--- src/rtl/collision_scheduler.sv ---
// Once-per-tick collision scan: every shot/asteroid pair, then ship/asteroid pairs,
// one pair per clock through a shared box comparator, on a snapshot taken at start.
module collision_scheduler #(
    parameter int ENTITY_SIZE   = 34,
    parameter int MAX_ASTEROIDS = 3,
    parameter int MAX_SHOTS     = 3,
    parameter int ASTEROID_W    = 16,
    parameter int SHIP_W        = 8,
    localparam int SA_W = (MAX_SHOTS > 1) ? $clog2(MAX_SHOTS) : 1,
    localparam int AA_W = (MAX_ASTEROIDS > 1) ? $clog2(MAX_ASTEROIDS) : 1
) (
    input  logic                                 clk,
    input  logic                                 reset_n,
    input  logic                                 start,
    input  logic [ENTITY_SIZE-1:0]               ship,
    input  logic [MAX_ASTEROIDS*ENTITY_SIZE-1:0] asteroids,
    input  logic [MAX_SHOTS*ENTITY_SIZE-1:0]     shots,
    output logic                                 busy,
    output logic                                 done,
    output logic                                 delete_shot,
    output logic [SA_W-1:0]                      shot_address,
    output logic                                 kill_asteroid,
    output logic [AA_W-1:0]                      asteroid_address,
    output logic                                 ship_hit,
    output logic [7:0]                           hit_count
);

    localparam int VALID_BIT = 33;

    typedef enum logic [1:0] {
        IDLE       = 2'd0,
        SCAN_SHOTS = 2'd1,
        SCAN_SHIP  = 2'd2,
        DONE       = 2'd3
    } state_t;

    state_t                 r_state, w_state_next;
    logic [ENTITY_SIZE-1:0] r_ship;
    logic [ENTITY_SIZE-1:0] r_ast  [MAX_ASTEROIDS];
    logic [ENTITY_SIZE-1:0] r_shot [MAX_SHOTS];
    logic [ENTITY_SIZE-1:0] w_ast_in  [MAX_ASTEROIDS];
    logic [ENTITY_SIZE-1:0] w_shot_in [MAX_SHOTS];

    logic [SA_W-1:0] r_i, w_i_next;
    logic [AA_W-1:0] r_j, w_j_next;
    logic            r_busy, w_busy_next;
    logic            r_done, w_done_next;
    logic            r_del, w_del_next;
    logic            r_kill, w_kill_next;
    logic            r_ship_hit, w_ship_hit_next;
    logic [SA_W-1:0] r_shot_addr, w_shot_addr_next;
    logic [AA_W-1:0] r_ast_addr, w_ast_addr_next;
    logic [7:0]      r_hit_count, w_hit_count_next;

    logic w_load, w_clr_shot, w_clr_ast, w_clr_ship;

    genvar gi;
    generate
        for (gi = 0; gi < MAX_ASTEROIDS; gi++) begin : g_ast_unpack
            assign w_ast_in[gi] = asteroids[gi*ENTITY_SIZE +: ENTITY_SIZE];
        end
        for (gi = 0; gi < MAX_SHOTS; gi++) begin : g_shot_unpack
            assign w_shot_in[gi] = shots[gi*ENTITY_SIZE +: ENTITY_SIZE];
        end
    endgenerate

    // Shared comparator: a shot is a 1-pixel box (extent 0), the ship an SHIP_W box.
    logic [ENTITY_SIZE-1:0] w_p, w_a;
    logic [10:0]            w_p_ext, w_px, w_py, w_ax, w_ay;
    logic                   w_hit;

    always_comb begin
        w_p     = r_shot[r_i];
        w_p_ext = 11'd0;
        if (r_state == SCAN_SHIP) begin
            w_p     = r_ship;
            w_p_ext = 11'(SHIP_W - 1);
        end
        w_a  = r_ast[r_j];
        w_px = {1'b0, w_p[15:6]};
        w_py = {1'b0, w_p[25:16]};
        w_ax = {1'b0, w_a[15:6]};
        w_ay = {1'b0, w_a[25:16]};
        w_hit = w_p[VALID_BIT] && w_a[VALID_BIT]
             && (w_px <= w_ax + 11'(ASTEROID_W - 1)) && (w_ax <= w_px + w_p_ext)
             && (w_py <= w_ay + 11'(ASTEROID_W - 1)) && (w_ay <= w_py + w_p_ext);
    end

    always_comb begin
        w_state_next     = r_state;
        w_i_next         = r_i;
        w_j_next         = r_j;
        w_busy_next      = r_busy;
        w_done_next      = 1'b0;
        w_del_next       = 1'b0;
        w_kill_next      = 1'b0;
        w_ship_hit_next  = 1'b0;
        w_shot_addr_next = r_shot_addr;
        w_ast_addr_next  = r_ast_addr;
        w_hit_count_next = r_hit_count;
        w_load           = 1'b0;
        w_clr_shot       = 1'b0;
        w_clr_ast        = 1'b0;
        w_clr_ship       = 1'b0;
        case (r_state)
            IDLE: begin
                if (start) begin
                    w_load       = 1'b1;
                    w_i_next     = '0;
                    w_j_next     = '0;
                    w_busy_next  = 1'b1;
                    w_state_next = SCAN_SHOTS;
                end
            end
            SCAN_SHOTS: begin
                if (w_hit) begin
                    w_del_next       = 1'b1;
                    w_kill_next      = 1'b1;
                    w_shot_addr_next = r_i;
                    w_ast_addr_next  = r_j;
                    w_clr_shot       = 1'b1;
                    w_clr_ast        = 1'b1;
                    if (r_hit_count != 8'hFF) begin
                        w_hit_count_next = r_hit_count + 8'd1;
                    end
                end
                if (r_j == AA_W'(MAX_ASTEROIDS - 1)) begin
                    w_j_next = '0;
                    if (r_i == SA_W'(MAX_SHOTS - 1)) begin
                        w_i_next     = '0;
                        w_state_next = SCAN_SHIP;
                    end else begin
                        w_i_next = r_i + 1'b1;
                    end
                end else begin
                    w_j_next = r_j + 1'b1;
                end
            end
            SCAN_SHIP: begin
                if (w_hit) begin
                    w_ship_hit_next = 1'b1;
                    w_clr_ship      = 1'b1;
                end
                if (r_j == AA_W'(MAX_ASTEROIDS - 1)) begin
                    w_j_next     = '0;
                    w_state_next = DONE;
                end else begin
                    w_j_next = r_j + 1'b1;
                end
            end
            DONE: begin
                w_done_next  = 1'b1;
                w_busy_next  = 1'b0;
                w_state_next = IDLE;
            end
            default: w_state_next = IDLE;
        endcase
    end

    always_ff @(posedge clk) begin
        if (!reset_n) begin
            r_state     <= IDLE;
            r_i         <= '0;
            r_j         <= '0;
            r_busy      <= 1'b0;
            r_done      <= 1'b0;
            r_del       <= 1'b0;
            r_kill      <= 1'b0;
            r_ship_hit  <= 1'b0;
            r_shot_addr <= '0;
            r_ast_addr  <= '0;
            r_hit_count <= 8'd0;
        end else begin
            r_state     <= w_state_next;
            r_i         <= w_i_next;
            r_j         <= w_j_next;
            r_busy      <= w_busy_next;
            r_done      <= w_done_next;
            r_del       <= w_del_next;
            r_kill      <= w_kill_next;
            r_ship_hit  <= w_ship_hit_next;
            r_shot_addr <= w_shot_addr_next;
            r_ast_addr  <= w_ast_addr_next;
            r_hit_count <= w_hit_count_next;
        end
    end

    // Clearing valid bits in the snapshot is what makes later pairs with a dead entity miss.
    always_ff @(posedge clk) begin
        if (!reset_n) begin
            r_ship <= '0;
            for (int k = 0; k < MAX_ASTEROIDS; k++) r_ast[k] <= '0;
            for (int k = 0; k < MAX_SHOTS; k++) r_shot[k] <= '0;
        end else if (w_load) begin
            r_ship <= ship;
            for (int k = 0; k < MAX_ASTEROIDS; k++) r_ast[k] <= w_ast_in[k];
            for (int k = 0; k < MAX_SHOTS; k++) r_shot[k] <= w_shot_in[k];
        end else begin
            if (w_clr_ship) r_ship[VALID_BIT] <= 1'b0;
            if (w_clr_ast) r_ast[r_j][VALID_BIT] <= 1'b0;
            if (w_clr_shot) r_shot[r_i][VALID_BIT] <= 1'b0;
        end
    end

    assign busy             = r_busy;
    assign done             = r_done;
    assign delete_shot      = r_del;
    assign shot_address     = r_shot_addr;
    assign kill_asteroid    = r_kill;
    assign asteroid_address = r_ast_addr;
    assign ship_hit         = r_ship_hit;
    assign hit_count        = r_hit_count;

endmodule

--- config.mk ---
export PLATFORM = ihp-sg13g2
export DESIGN_NAME = collision_scheduler
export DESIGN_NICKNAME = d
export VERILOG_FILES = /design/src/rtl/collision_scheduler.sv
export SDC_FILE = /design/constraint.sdc
export NUM_CORES = 1
export LEC_CHECK = 0
export ABC_AREA = 1
export BUFFER_PORTS_ARGS = -buffer_cell sg13g2_buf_2
export CAP_MARGIN = 40
export CORE_AREA = 24 24 261 323
export DETAILED_ROUTE_END_ITERATION = 16
export DIE_AREA = 0 0 285 347
export PLACE_DENSITY = 0.41
export SYNTH_ARGS = -nofsm -noshare
export SYNTH_HDL_FRONTEND = slang
export SYNTH_SLANG_ARGS = --single-unit
--- constraint.sdc ---
create_clock -name clk -period 1.95 [get_ports clk]
set_input_delay 0.195 -clock clk [delete_from_list [all_inputs] [get_ports clk]]
set_output_delay 0.195 -clock clk [all_outputs]
set_load 0.03 [all_outputs]
==> impl_metrics.sql, run 1 <==
INSERT INTO impl_metrics (metric_group, metric, value, unit) VALUES
('grt', 'largest_net_degree_at_the_start_of_global_routing', '17', ''),
('critical_path', 'critical_path_class', 'reg2reg', ''),
('drt', 'drt_first_iter_violations', '288', ''),
('final_layout', 'share_of_cells_above_drive_strength_1', '19.4', '%'),
('timing', 'max_fanout_violation_count', '1', ''),
('synthesis', 'synth.top_cells.by_area', 'dfrbpq_1, nand2_1, o21ai_1', ''),
('critical_path', 'worst-path-max-fanout', '5', ''),
('synthesis', 'post_synth_top_cells', 'nand2_1, inv_1, dfrbpq_1, o21ai_1, nor2_1', ''),
('critical_path', 'timing.critical_path.to_type', 'flip-flop', ''),
('power', 'p_comb_share', '13.2', '%'),
('critical_path', 'destination_of_the_worst_register_to_register_timing_path', 'hit_count[6]', ''),
('final_layout', 'area_delta_synth_final', '44.1', '%'),
('floorplan', 'design.die.area', '98900', 'sq um'),
('hold_path', 'whs_path_depth', '3', ''),
('clock_tree', 'clock_tree.htree_level_count', '5', ''),
('clock_tree', 'cts_inserted_buffers', '49', ''),
('floorplan', 'fp-row-count', '78', ''),
('place', 'number_of_port_buffers', '166', ''),
('critical_path', 'critPathLaunchType', 'flip-flop', ''),
('drt', 'number_of_design_rule_violations_left_after_detail_routing', '0', ''),
('clock_tree', 'cts_tree', 'built', ''),
('drt', 'postRouteAntennaNets', '0', ''),
('drt', 'routed_wl', '46.1', 'mm'),
('synthesis', 'netlist_area', '17400', 'sq um'),
('floorplan', 'chipHeight', '347', 'um'),
('floorplan', 'io-pin-count', '258', ''),
('power', 'p_switching', '2.37', 'mW'),
('job', 'timing.max_cap.violations', '0', ''),
('final_layout', 'filler_cell_count', '4708', ''),
('drt', 'metal3WireLength', '21.0', 'mm'),
('power', 'clock_power_share', '43.2', '%'),
('synthesis', 'dominantRegCellSynth', 'dfrbpq_1', ''),
('timing', 'setup_repair_after_global_routing_missed_its_margin', 'true', ''),
('floorplan', 'placeableCoreArea', '69800', 'sq um'),
('grt', 'grt_pass1_vias', '10100', ''),
('outcome', 'violations', 'fanout limit, setup timing', ''),
('outcome', 'run_status', 'finished, violations left', ''),
('synthesis', 'yosys.cell_count.top_type', 'nand2_1', ''),
('final_layout', 'antenna-diode-count', '0', ''),
('grt', 'wire_length_of_the_first_global_routing_pass', '69.0', 'mm'),
('final_layout', 'postLayoutCoreUtil', '35.9', '%'),
('synthesis', 'synth_simple_gate_area_share', '23.6', '%'),
('critical_path', 'r2r_slack', '-0.41', 'ns'),
('drt', 'route.metal4.wl', '722', 'um'),
('timing', 'final_min_period_over_clock_period', '121', '%'),
('critical_path', 'worstPathRequired', '2.12', 'ns'),
('synthesis', 'synthesis.yosys.warnings', '3', ''),
('timing', 'clock-skew-final', '0.0155', 'ns'),
('timing', 'setup-violations-final', '21', ''),
('timing', 'worst_slew_margin_rel', '86.6', '%'),
('timing', 'post-route-worst-setup-slack', '-0.410', 'ns'),
('synthesis', 'synthesis.area_per_instance', '13.8', 'sq um'),
('drt', 'vias', '9321', ''),
('drt', 'highest_layer', 'Metal4', ''),
('drt', 'routedLengthmetal2', '24.4', 'mm'),
('timing', 'holdWs', '0.0636', 'ns'),
('critical_path', 'data_arrival_time_of_the_critical_path', '2.53', 'ns'),
('synthesis', 'syn_inst', '1262', ''),
('synthesis', 'synth-seq-cells', '173', ''),
('synthesis', 'synth-compound-area-share', '15.3', '%'),
('power', 'power.sequential.fraction', '43.7', '%'),
('timing', 'worst-slew-pin-transition', '0.336', 'ns'),
('floorplan', 'well_taps', '0', ''),
('drt', 'viasPerCell', '4.84', ''),
('hold_path', 'worstHoldPathType', 'in2reg', ''),
('place', 'post-dp-hpwl', '38.3', 'mm'),
('floorplan', 'die_width', '285', 'um'),
('floorplan', 'floorplan.initialDensity', '24.9', '%'),
('synthesis', 'post_synth_xor_area_fraction', '1.92', '%'),
('timing', 'clock.fmax', '0.424', 'GHz'),
('drt', 'wire_per_inst', '24.0', 'um');
layer usage:
layer	track usage [%]	vias to the layer above
Metal5	0	-
Metal4	0.0385	0
Metal3	10.3	49
Metal2	14.7	4002
Metal1	-	5270
cells by family (layout without fill, tap and decap cells):
group / count (synthesis) / after routing
XOR/XNOR: 23 / 23
AO/OA/AOI/OAI: 281 / 281
other: 1 / 173
AND/OR/NAND/NOR: 527 / 527
flip-flops: 173 / 173
buffers and inverters: 256 / 746
multiplexers: 1 / 1
stage by stage:
stage | TNS [ns] | setup slack [ns] | cells | power (mW) | area (sq um)
global placement | -7.36 | -0.378 | 1814 | 6.65 | 21900
finish | -7.14 | -0.410 | 1924 | 11.8 | 25000
detailed placement | -7.63 | -0.403 | 1814 | 6.66 | 21900
global route | -12.33 | -0.670 | 1924 | 12.3 | 25000
floorplan | -0.292 | -0.0298 | 1434 | 6.01 | 18700
CTS | -7.12 | -0.369 | 1905 | 11.9 | 24600
state kept, by name, summed over array words and instances (netlist names), 2 cells and up, named ones only:
| name | flops |
|---|---|
| r_ast | 63 |
| r_shot | 63 |
| r_ship | 21 |
| hit_count | 8 |
| asteroid_address | 2 |
| r_i | 2 |
| r_j | 2 |
| r_state | 2 |
| shot_address | 2 |
worst max-delay path by stage:
| stage | startpoint | endpoint |
|---|---|---|
| final | flip-flop | hit_count[6] |
| after global routing | flip-flop | hit_count[6] |
| after floorplan | r_state[1] | r_ast[2][33] |
| after global placement | flip-flop | r_ship[33] |
| after detailed placement | flip-flop | hit_count[1] |
| after CTS | flip-flop | hit_count[6] |
power by group through the flow:
| stage | combinational [mW] | clock [mW] | sequential (mW) |
|---|---|---|---|
| finish | 1.55 | 5.09 | 5.15 |
| CTS | 1.55 | 5.18 | 5.15 |
| detailed placement | 1.47 | 0 | 5.18 |
| global placement | 1.47 | 0 | 5.18 |
| floorplan | 0.847 | 0 | 5.16 |
| global route | 1.78 | 5.33 | 5.17 |
layout make-up:
cell class	count	share of cell area, %
Clock buffer	49	8.87
Clock inverter	13	0.283
Inverter	191	4.38
Multi-Input combinational cell	832	29.3
Sequential cell	173	33.8
Tie cell	173	5.01
Timing Repair Buffer	493	18.3
worst max-delay path, cell delays in order, from the launching register on:
cell and delay (ns):
dfrbpq_1 0.18, buf_8 0.10, inv_16 0.03, nand2_2 0.10, buf_2 0.11, nor2_2 0.07
inv_2 0.03, nand2_2 0.05, nor2_2 0.05, nand3_1 0.09, nand3b_1 0.14, buf_2 0.12
nor2_2 0.07, nand2b_2 0.06, xnor2_1 0.11, a22oi_1 0.11, nand2_2 0.07, nand2_2 0.03
nand3_1 0.13, nor2_2 0.14, buf_1 0.10, nand4_1 0.16, nand2_1 0.08, nand2_1 0.06
nor2_1 0.05
what timing repair did:
item	CTS	global route
hold buffers	5	19
pin swaps	26	29
setup endpoints to repair	21	21
setup buffers	38	6
hold endpoints to repair	5	19
resized for setup	32	27
cells in the final DEF, fill, tap and decap left out, drive strengths merged, types with 4 or more instances in the layout:
master / count
nand2: 335
xnor2: 17
inv: 204
xor2: 6
dlygate4sd3: 24
a21oi: 79
nand3: 30
tiehi: 173
nor3: 17
o21ai: 161
a22oi: 35
buf: 518
nor2b: 14
dfrbpq: 173
a221oi: 4
nand4: 5
nand2b: 13
nor2: 105
Note: power is estimated with default switching activity, not from simulation.
==> run 2, diff against run 1 <==
--- a/config.mk
+++ b/config.mk
@@ -11,7 +11,7 @@
 export CORE_AREA = 24 24 261 323
 export DETAILED_ROUTE_END_ITERATION = 16
 export DIE_AREA = 0 0 285 347
-export PLACE_DENSITY = 0.41
+export PLACE_DENSITY = 0.42
 export SYNTH_ARGS = -nofsm -noshare
 export SYNTH_HDL_FRONTEND = slang
 export SYNTH_SLANG_ARGS = --single-unit
==> impl_metrics.sql, run 2 (synthesized netlist as in run 1, its figures left out) <==
INSERT INTO impl_metrics (metric_group, metric, value, unit) VALUES
('outcome', 'run_status', 'finished, violations left', ''),
('outcome', 'violations', 'fanout limit, setup timing', ''),
('final_layout', 'mostFrequentLayoutCell', 'nand2_1', ''),
('critical_path', 'critPathLaunchType', 'flip-flop', ''),
('timing', 'final_max_slew_viol_count', '0', ''),
('drt', 'routed_wl', '46.1', 'mm'),
('timing', 'clock-skew-final', '0.0114', 'ns'),
('floorplan', 'floorplan.initialDensity', '24.9', '%'),
('critical_path', 'worstPathRequired', '2.13', 'ns'),
('timing', 'max_fanout_violation_count', '1', ''),
('grt', 'grt.total_usage', '6.19', '%'),
('drt', 'vias', '9278', ''),
('power', 'clock_power_share', '43.3', '%'),
('drt', 'routedLengthmetal2', '25.0', 'mm'),
('drt', 'viasPerCell', '4.83', ''),
('clock_tree', 'clock_path_buffers', '3', ''),
('clock_tree', 'numClockSinks', '173', ''),
('place', 'number_of_port_buffers', '166', ''),
('floorplan', 'well_taps', '0', ''),
('timing', 'clock.fmax', '0.438', 'GHz'),
('place', 'final_weighted_congestion_in_routability_driven_placement', '0.516', ''),
('critical_path', 'cpLargestDelayFamily', 'simple AND/OR/NAND/NOR gates', ''),
('final_layout', 'nets', '2152', ''),
('hold_path', 'worstHoldPathType', 'in2reg', ''),
('final_layout', 'area_delta_synth_final', '43.4', '%'),
('clock_tree', 'clock_tree.htree_level_count', '5', ''),
('timing', 'final_hold_viol_count', '0', ''),
('grt', 'wire_length_of_the_first_global_routing_pass', '68.2', 'mm'),
('timing', 'worst-slew-pin-transition', '0.313', 'ns'),
('power', 'largest_vdd_supply_drop', '10100', 'uV'),
('power', 'power_switching_share', '20.0', '%'),
('place', 'post-dp-hpwl', '38.4', 'mm'),
('place', 'dp_slack', '-0.455', 'ns'),
('drt', 'detailedRoute.firstPassIterationCount', '4', ''),
('drt', 'number_of_design_rule_violations_left_after_detail_routing', '0', ''),
('timing', 'setup_repair_after_global_routing_missed_its_margin', 'true', ''),
('critical_path', 'worst_path_largest_cell_delay', '0.21', 'ns'),
('critical_path', 'critical_path_class', 'reg2reg', ''),
('floorplan', 'die_width', '285', 'um'),
('place', 'placed_area', '22000', 'sq um'),
('final_layout', 'mostFrequentLayoutCells', 'nand2_1, buf_1, buf_2', ''),
('floorplan', 'placeableCoreArea', '69800', 'sq um'),
('power', 'cellInternalPower', '9.40', 'mW'),
('critical_path', 'worst-path-max-fanout', '8', ''),
('critical_path', 'data_arrival_time_of_the_critical_path', '2.46', 'ns'),
('drt', 'drt_first_iter_violations', '329', ''),
('drt', 'route.metal4.wl', '472', 'um'),
('power', 'p_comb_share', '12.9', '%'),
('timing', 'post-route-worst-setup-slack', '-0.333', 'ns'),
('final_layout', 'share_of_cells_above_drive_strength_1', '18.3', '%'),
('floorplan', 'fp-row-count', '78', ''),
('final_layout', 'final_design_area_no_fill', '24900', 'sq um'),
('job', 'timing.max_cap.violations', '0', ''),
('timing', 'setup-violations-final', '21', ''),
('critical_path', 'critical-path-slowest-cell', 'dfrbpq_1', ''),
('final_layout', 'antenna-diode-count', '0', ''),
('drt', 'metal3WireLength', '20.6', 'mm'),
('drt', 'highest_layer', 'Metal5', ''),
('critical_path', 'timing.critical_path.to_type', 'flip-flop', ''),
('power', 'power.sequential.fraction', '43.8', '%'),
('grt', 'largest_net_degree_at_the_start_of_global_routing', '17', ''),
('grt', 'grt_pass1_vias', '9747', ''),
('timing', 'final_period_minus_worst_setup_slack', '2.28', 'ns'),
('timing', 'final_min_period_over_clock_period', '117', '%'),
('clock_tree', 'clkLatencyLatePin', '0.30', 'ns'),
('timing', 'worst_slew_margin_rel', '87.5', '%'),
('floorplan', 'io-pin-count', '258', ''),
('grt', 'antenna_found_initial', '0', ''),
('power', 'p_leak', '2930', 'nW'),
('critical_path', 'cp_buf_inv_count', '6', ''),
('clock_tree', 'clk_transition_reported_paths', '0.02', 'ns'),
('power', 'p_switching', '2.35', 'mW'),
('clock_tree', 'clock-root-buffer', 'buf_16', ''),
('final_layout', 'largest_registers', 'r_ast (63), r_shot (63), r_ship (21)', ''),
('clock_tree', 'cts_tree', 'built', ''),
('drt', 'wire_per_inst', '24.0', 'um'),
('drt', 'postRouteAntennaNets', '0', ''),
('clock_tree', 'cts_inserted_buffers', '49', ''),
('power', 'power_density', '472', 'nW/um^2'),
('grt', 'grt_remaining_overflow', '0', ''),
('floorplan', 'chipHeight', '347', 'um'),
('timing', 'totalNegativeSetupSlack', '-6.21', 'ns'),
('critical_path', 'cp_cell_sequence', 'inv_4 -> nor2_2 -> buf_8 -> buf_2 -> a21oi_1 -> a22oi_1 -> nand4_1 -> buf_4 -> nor2_2 -> xor2_1 -> nor2_1 -> a21oi_2 -> nand2_2 -> nand2_2 -> nand2_2 -> nor2_2 -> nand4_1 -> buf_4 -> buf_2 -> a21oi_2', ''),
('floorplan', 'design.die.area', '98900', 'sq um');
[run 2: changes by cell type in the layout (fill, tap and decap cells not counted), moves of 2 or more]
cell           before  now
a21oi_1            65   69
a21oi_2            14   10
buf_1             230  240
buf_2             207  204
buf_4              12    5
dlygate4sd3_1      24   21
inv_1             196  198
inv_2               3    1
nand2_1           307  312
nand2_2            28   23
[run 2: layout make-up]
class,count,area (sq um)
multi-input combinational,832,7290
timing repair buffer,491,4500
clock buffer,49,2220
sequential,173,8480
fill,4686,44900
tie,173,1260
clock inverter,13,70.8
inverter,191,1090
[run 2: routing by layer]
layer,global-route usage (%),vias to the layer above
Metal1,-,5270
Metal2,15.0,3924
Metal3,10.2,80
Metal4,0,4
Metal5,0,-
[run 2: power groups by stage]
stage          Combinational [mW]  Clock, mW  Sequential [mW]
3_5_place_dp                 1.47          0             5.19
6_report                     1.52       5.09             5.15
4_1_cts                      1.50       5.16             5.16
3_3_place_gp                 1.47          0             5.19
2_1_floorplan               0.847          0             5.16
5_1_grt                      1.72       5.34             5.17
[run 2: timing repair]
action                                  CTS  global route
hold buffers                              4            17
setup buffers                            10             9
gates resized for setup                  19            22
endpoints found under the setup margin   21            21
pin swaps                                13            18
endpoints found under the hold margin     4            17
[run 2: path summary, 6_finish.rpt]
path,from,endpoint,slack [ns],cells past startpoint
worst max-delay path,r_state[1],hit_count[0],-0.33,20
worst min-delay path,shots[20],r_shot[0][20],0.06,3
worst max register to register,r_state[1],hit_count[0],-0.33,20
worst min register to register,r_shot[2][24],r_shot[2][24],0.29,2
[run 2: worst register-to-register path, delay by kind of cell (launching register included)]
family / cells / stage delay [ns]
AOI/OAI and AO/OA: 4 / 0.37
xor gates and xnor gates: 1 / 0.13
and+or+nand+nor: 9 / 0.85
DFF: 1 / 0.21
buffers and inverters: 6 / 0.60
[run 2: metrics by stage]
step	hold WS [ns]	utilization (%)	instances	power [mW]
finish	0.0635	35.7	1922	11.8
global route	0.00134	35.7	1922	12.2
CTS	0.00136	35.1	1896	11.8
detailed placement	0.290	31.5	1821	6.66
global placement	0.289	31.5	1821	6.66
floorplan	0.271	-	1434	6.01
==> run 3, diff against run 2 <==
--- a/config.mk
+++ b/config.mk
@@ -8,10 +8,11 @@
 export ABC_AREA = 1
 export BUFFER_PORTS_ARGS = -buffer_cell sg13g2_buf_2
 export CAP_MARGIN = 40
-export CORE_AREA = 24 24 261 323
+export CORE_AREA = 18 18 186 231
 export DETAILED_ROUTE_END_ITERATION = 16
-export DIE_AREA = 0 0 285 347
-export PLACE_DENSITY = 0.42
+export DIE_AREA = 0 0 204 249
+export PLACE_DENSITY = 0.77
+export SLEW_MARGIN = 25
 export SYNTH_ARGS = -nofsm -noshare
 export SYNTH_HDL_FRONTEND = slang
 export SYNTH_SLANG_ARGS = --single-unit
==> impl_metrics.sql, run 3 (synthesized netlist as in run 1, its figures left out) <==
INSERT INTO impl_metrics (metric_group, metric, value, unit) VALUES
('grt', 'antenna_found_initial', '0', ''),
('grt', 'grt_pass1_vias', '10200', ''),
('drt', 'wire_per_inst', '21.4', 'um'),
('floorplan', 'fp-row-count', '56', ''),
('floorplan', 'chipHeight', '249', 'um'),
('clock_tree', 'clock-root-buffer', 'buf_8', ''),
('hold_path', 'hp-start', 'ship[9]', ''),
('timing', 'final_hold_viol_count', '0', ''),
('clock_tree', 'clkLatencyLatePin', '0.38', 'ns'),
('timing', 'worst-slew-pin-transition', '0.279', 'ns'),
('clock_tree', 'clock_path_buffers', '3', ''),
('critical_path', 'cpMostUsedCell', 'buf_1', ''),
('drt', 'drt_first_iter_violations', '647', ''),
('timing', 'setup-violations-final', '21', ''),
('drt', 'vias', '10300', ''),
('power', 'power_switching_share', '20.7', '%'),
('final_layout', 'area_delta_synth_final', '48.5', '%'),
('floorplan', 'floorplan.initialDensity', '49.0', '%'),
('critical_path', 'critical_path_class', 'reg2reg', ''),
('power', 'p_comb_share', '15.8', '%'),
('grt', 'grt.total_usage', '11.2', '%'),
('critical_path', 'worst-path-max-fanout', '8', ''),
('clock_tree', 'cts_inserted_buffers', '49', ''),
('critical_path', 'critPathLaunchType', 'flip-flop', ''),
('timing', 'holdWs', '0.0178', 'ns'),
('place', 'number_of_port_buffers', '166', ''),
('place', 'placed_area', '21500', 'sq um'),
('grt', 'grt_remaining_overflow', '0', ''),
('clock_tree', 'cts_tree', 'built', ''),
('floorplan', 'die_width', '204', 'um'),
('critical_path', 'critical-path-slowest-cell', 'dfrbpq_2', ''),
('floorplan', 'placeableCoreArea', '35500', 'sq um'),
('place', 'post-dp-hpwl', '31.4', 'mm'),
('floorplan', 'design.die.area', '50800', 'sq um'),
('drt', 'viasPerCell', '5.10', ''),
('timing', 'clock-skew-final', '0.0128', 'ns'),
('critical_path', 'worstPathRequired', '2.20', 'ns'),
('critical_path', 'timing.critical_path.to_type', 'flip-flop', ''),
('power', 'largest_vdd_supply_drop', '8820', 'uV'),
('power', 'power_density', '405', 'nW/um^2'),
('timing', 'clock.fmax', '0.422', 'GHz'),
('final_layout', 'largest_registers', 'r_ast (63), r_shot (63), r_ship (21)', ''),
('hold_path', 'worstHoldPathType', 'in2reg', ''),
('final_layout', 'mostFrequentLayoutCells', 'nand2_1, buf_1, inv_1', ''),
('critical_path', 'r2r_slack', '-0.42', 'ns'),
('outcome', 'violations', 'fanout limit, setup timing', ''),
('critical_path', 'cp_buf_inv_count', '9', ''),
('timing', 'final_max_slew_viol_count', '0', ''),
('final_layout', 'final_design_area_no_fill', '25800', 'sq um'),
('power', 'clock_power_share', '34.9', '%'),
('critical_path', 'cp_cell_sequence', 'buf_8 -> nor2_2 -> buf_8 -> a21oi_1 -> a21oi_2 -> inv_1 -> nor2_2 -> nand2_2 -> nor2_2 -> buf_1 -> buf_1 -> buf_1 -> buf_1 -> buf_1 -> nand3_1 -> nand2_1 -> nand3_1 -> nor2_2 -> nand3_1 -> buf_2 -> nor2_1 -> nor3_2', ''),
('drt', 'detailedRoute.firstPassIterationCount', '5', ''),
('critical_path', 'r2r_cells', '22', ''),
('power', 'p_switching', '2.17', 'mW'),
('critical_path', 'worst_path_largest_cell_delay', '0.19', 'ns'),
('critical_path', 'data_arrival_time_of_the_critical_path', '2.62', 'ns'),
('critical_path', 'destination_of_the_worst_register_to_register_timing_path', 'shot_address[0]', ''),
('timing', 'setup_repair_after_global_routing_missed_its_margin', 'true', ''),
('drt', 'number_of_design_rule_violations_left_after_detail_routing', '0', ''),
('clock_tree', 'clock_tree.htree_level_count', '5', ''),
('floorplan', 'well_taps', '0', ''),
('floorplan', 'io-pin-count', '258', ''),
('timing', 'final_min_period_over_clock_period', '122', '%'),
('timing', 'worst_slew_margin_rel', '88.9', '%'),
('job', 'timing.max_cap.violations', '0', ''),
('power', 'p_leak', '797', 'nW'),
('drt', 'routed_wl', '43.3', 'mm'),
('grt', 'wire_length_of_the_first_global_routing_pass', '66.2', 'mm'),
('power', 'cellInternalPower', '8.28', 'mW'),
('timing', 'max_fanout_violation_count', '1', ''),
('hold_path', 'whs_path_depth', '3', ''),
('final_layout', 'mostFrequentLayoutCell', 'nand2_1', ''),
('timing', 'final_period_minus_worst_setup_slack', '2.37', 'ns'),
('timing', 'post-route-worst-setup-slack', '-0.420', 'ns'),
('final_layout', 'share_of_cells_above_drive_strength_1', '17.8', '%'),
('clock_tree', 'clk_transition_reported_paths', '0.03', 'ns'),
('power', 'power.sequential.fraction', '49.2', '%'),
('timing', 'totalNegativeSetupSlack', '-7.88', 'ns'),
('outcome', 'run_status', 'finished, violations left', ''),
('power', 'total_power', '10.4', 'mW'),
('place', 'dp_slack', '-0.347', 'ns'),
('critical_path', 'cpLargestDelayFamily', 'simple AND/OR/NAND/NOR gates', ''),
('final_layout', 'nets', '2251', ''),
('clock_tree', 'numClockSinks', '173', ''),
('hold_path', 'min_to', 'r_ship[9]', ''),
('drt', 'postRouteAntennaNets', '0', ''),
('final_layout', 'antenna-diode-count', '0', ''),
('place', 'final_weighted_congestion_in_routability_driven_placement', '0.520', ''),
('grt', 'largest_net_degree_at_the_start_of_global_routing', '17', '');
## run 3: cell count changes in the layout (fill, tap and decap cells not counted), sizes merged
cell         change
buf              -2
dlygate4sd3    +101
## run 3: cell type report
class	instances	area, sq um
Sequential cell	173	8480
Inverter	191	1090
Clock inverter	13	70.8
Timing Repair Buffer	590	6030
Multi-Input combinational cell	832	7360
Tie cell	173	1260
Clock buffer	49	1500
Fill cell	1652	9660
## run 3: worst max-delay path by stage
stage	startpoint	end	slack, ns	cells past startpoint
finish	flip-flop	shot_address[0]	-0.42	22
detailed placement	flip-flop	r_shot[1][33]	-0.35	20
CTS	flip-flop	r_shot[1][33]	-0.34	19
global placement	flip-flop	r_ast[0][33]	-0.26	20
floorplan	r_state[1]	r_ast[2][33]	-0.03	21
global route	r_state[1]	r_shot[0][33]	-0.60	22
## run 3: per-layer routing
metal   wire, um  part of all wire [%]  track usage [%]  vias up
Metal1         -                     -                -     5453
Metal2     23500                    54             30.1     4489
Metal3     16700                    39             15.6      359
Metal4      3100                   7.2             1.20        0
Metal5         0                     0                0        -
## run 3: power by group through the flow
stage                     logic (mW)  clock network, mW  registers [mW]
after floorplan                0.847                  0            5.16
after global placement          1.33                  0            5.17
after detailed placement        1.37                  0            5.18
after CTS                       1.57               3.66            5.14
after global routing            1.84               3.84            5.15
final                           1.65               3.65            5.14
## run 3: stage by stage
step	utilization, %	instances
final	72.8	2021
after global routing	72.8	2021
after CTS	71.6	1998
after detailed placement	60.7	1789
after global placement	60.7	1789
after floorplan	-	1434
## run 3: worst min-delay path: stages
cell,delay (ns)
buf_2,0.06
nand2_1,0.04
o21ai_1,0.05
## run 3: timing repair
item,in CTS,in global routing
setup buffers,32,21
cloned,0,0
hold buffers,116,6
endpoints found under the setup margin,21,21
endpoints found under the hold margin,116,6
pin swaps,27,23
gates resized for setup,32,39
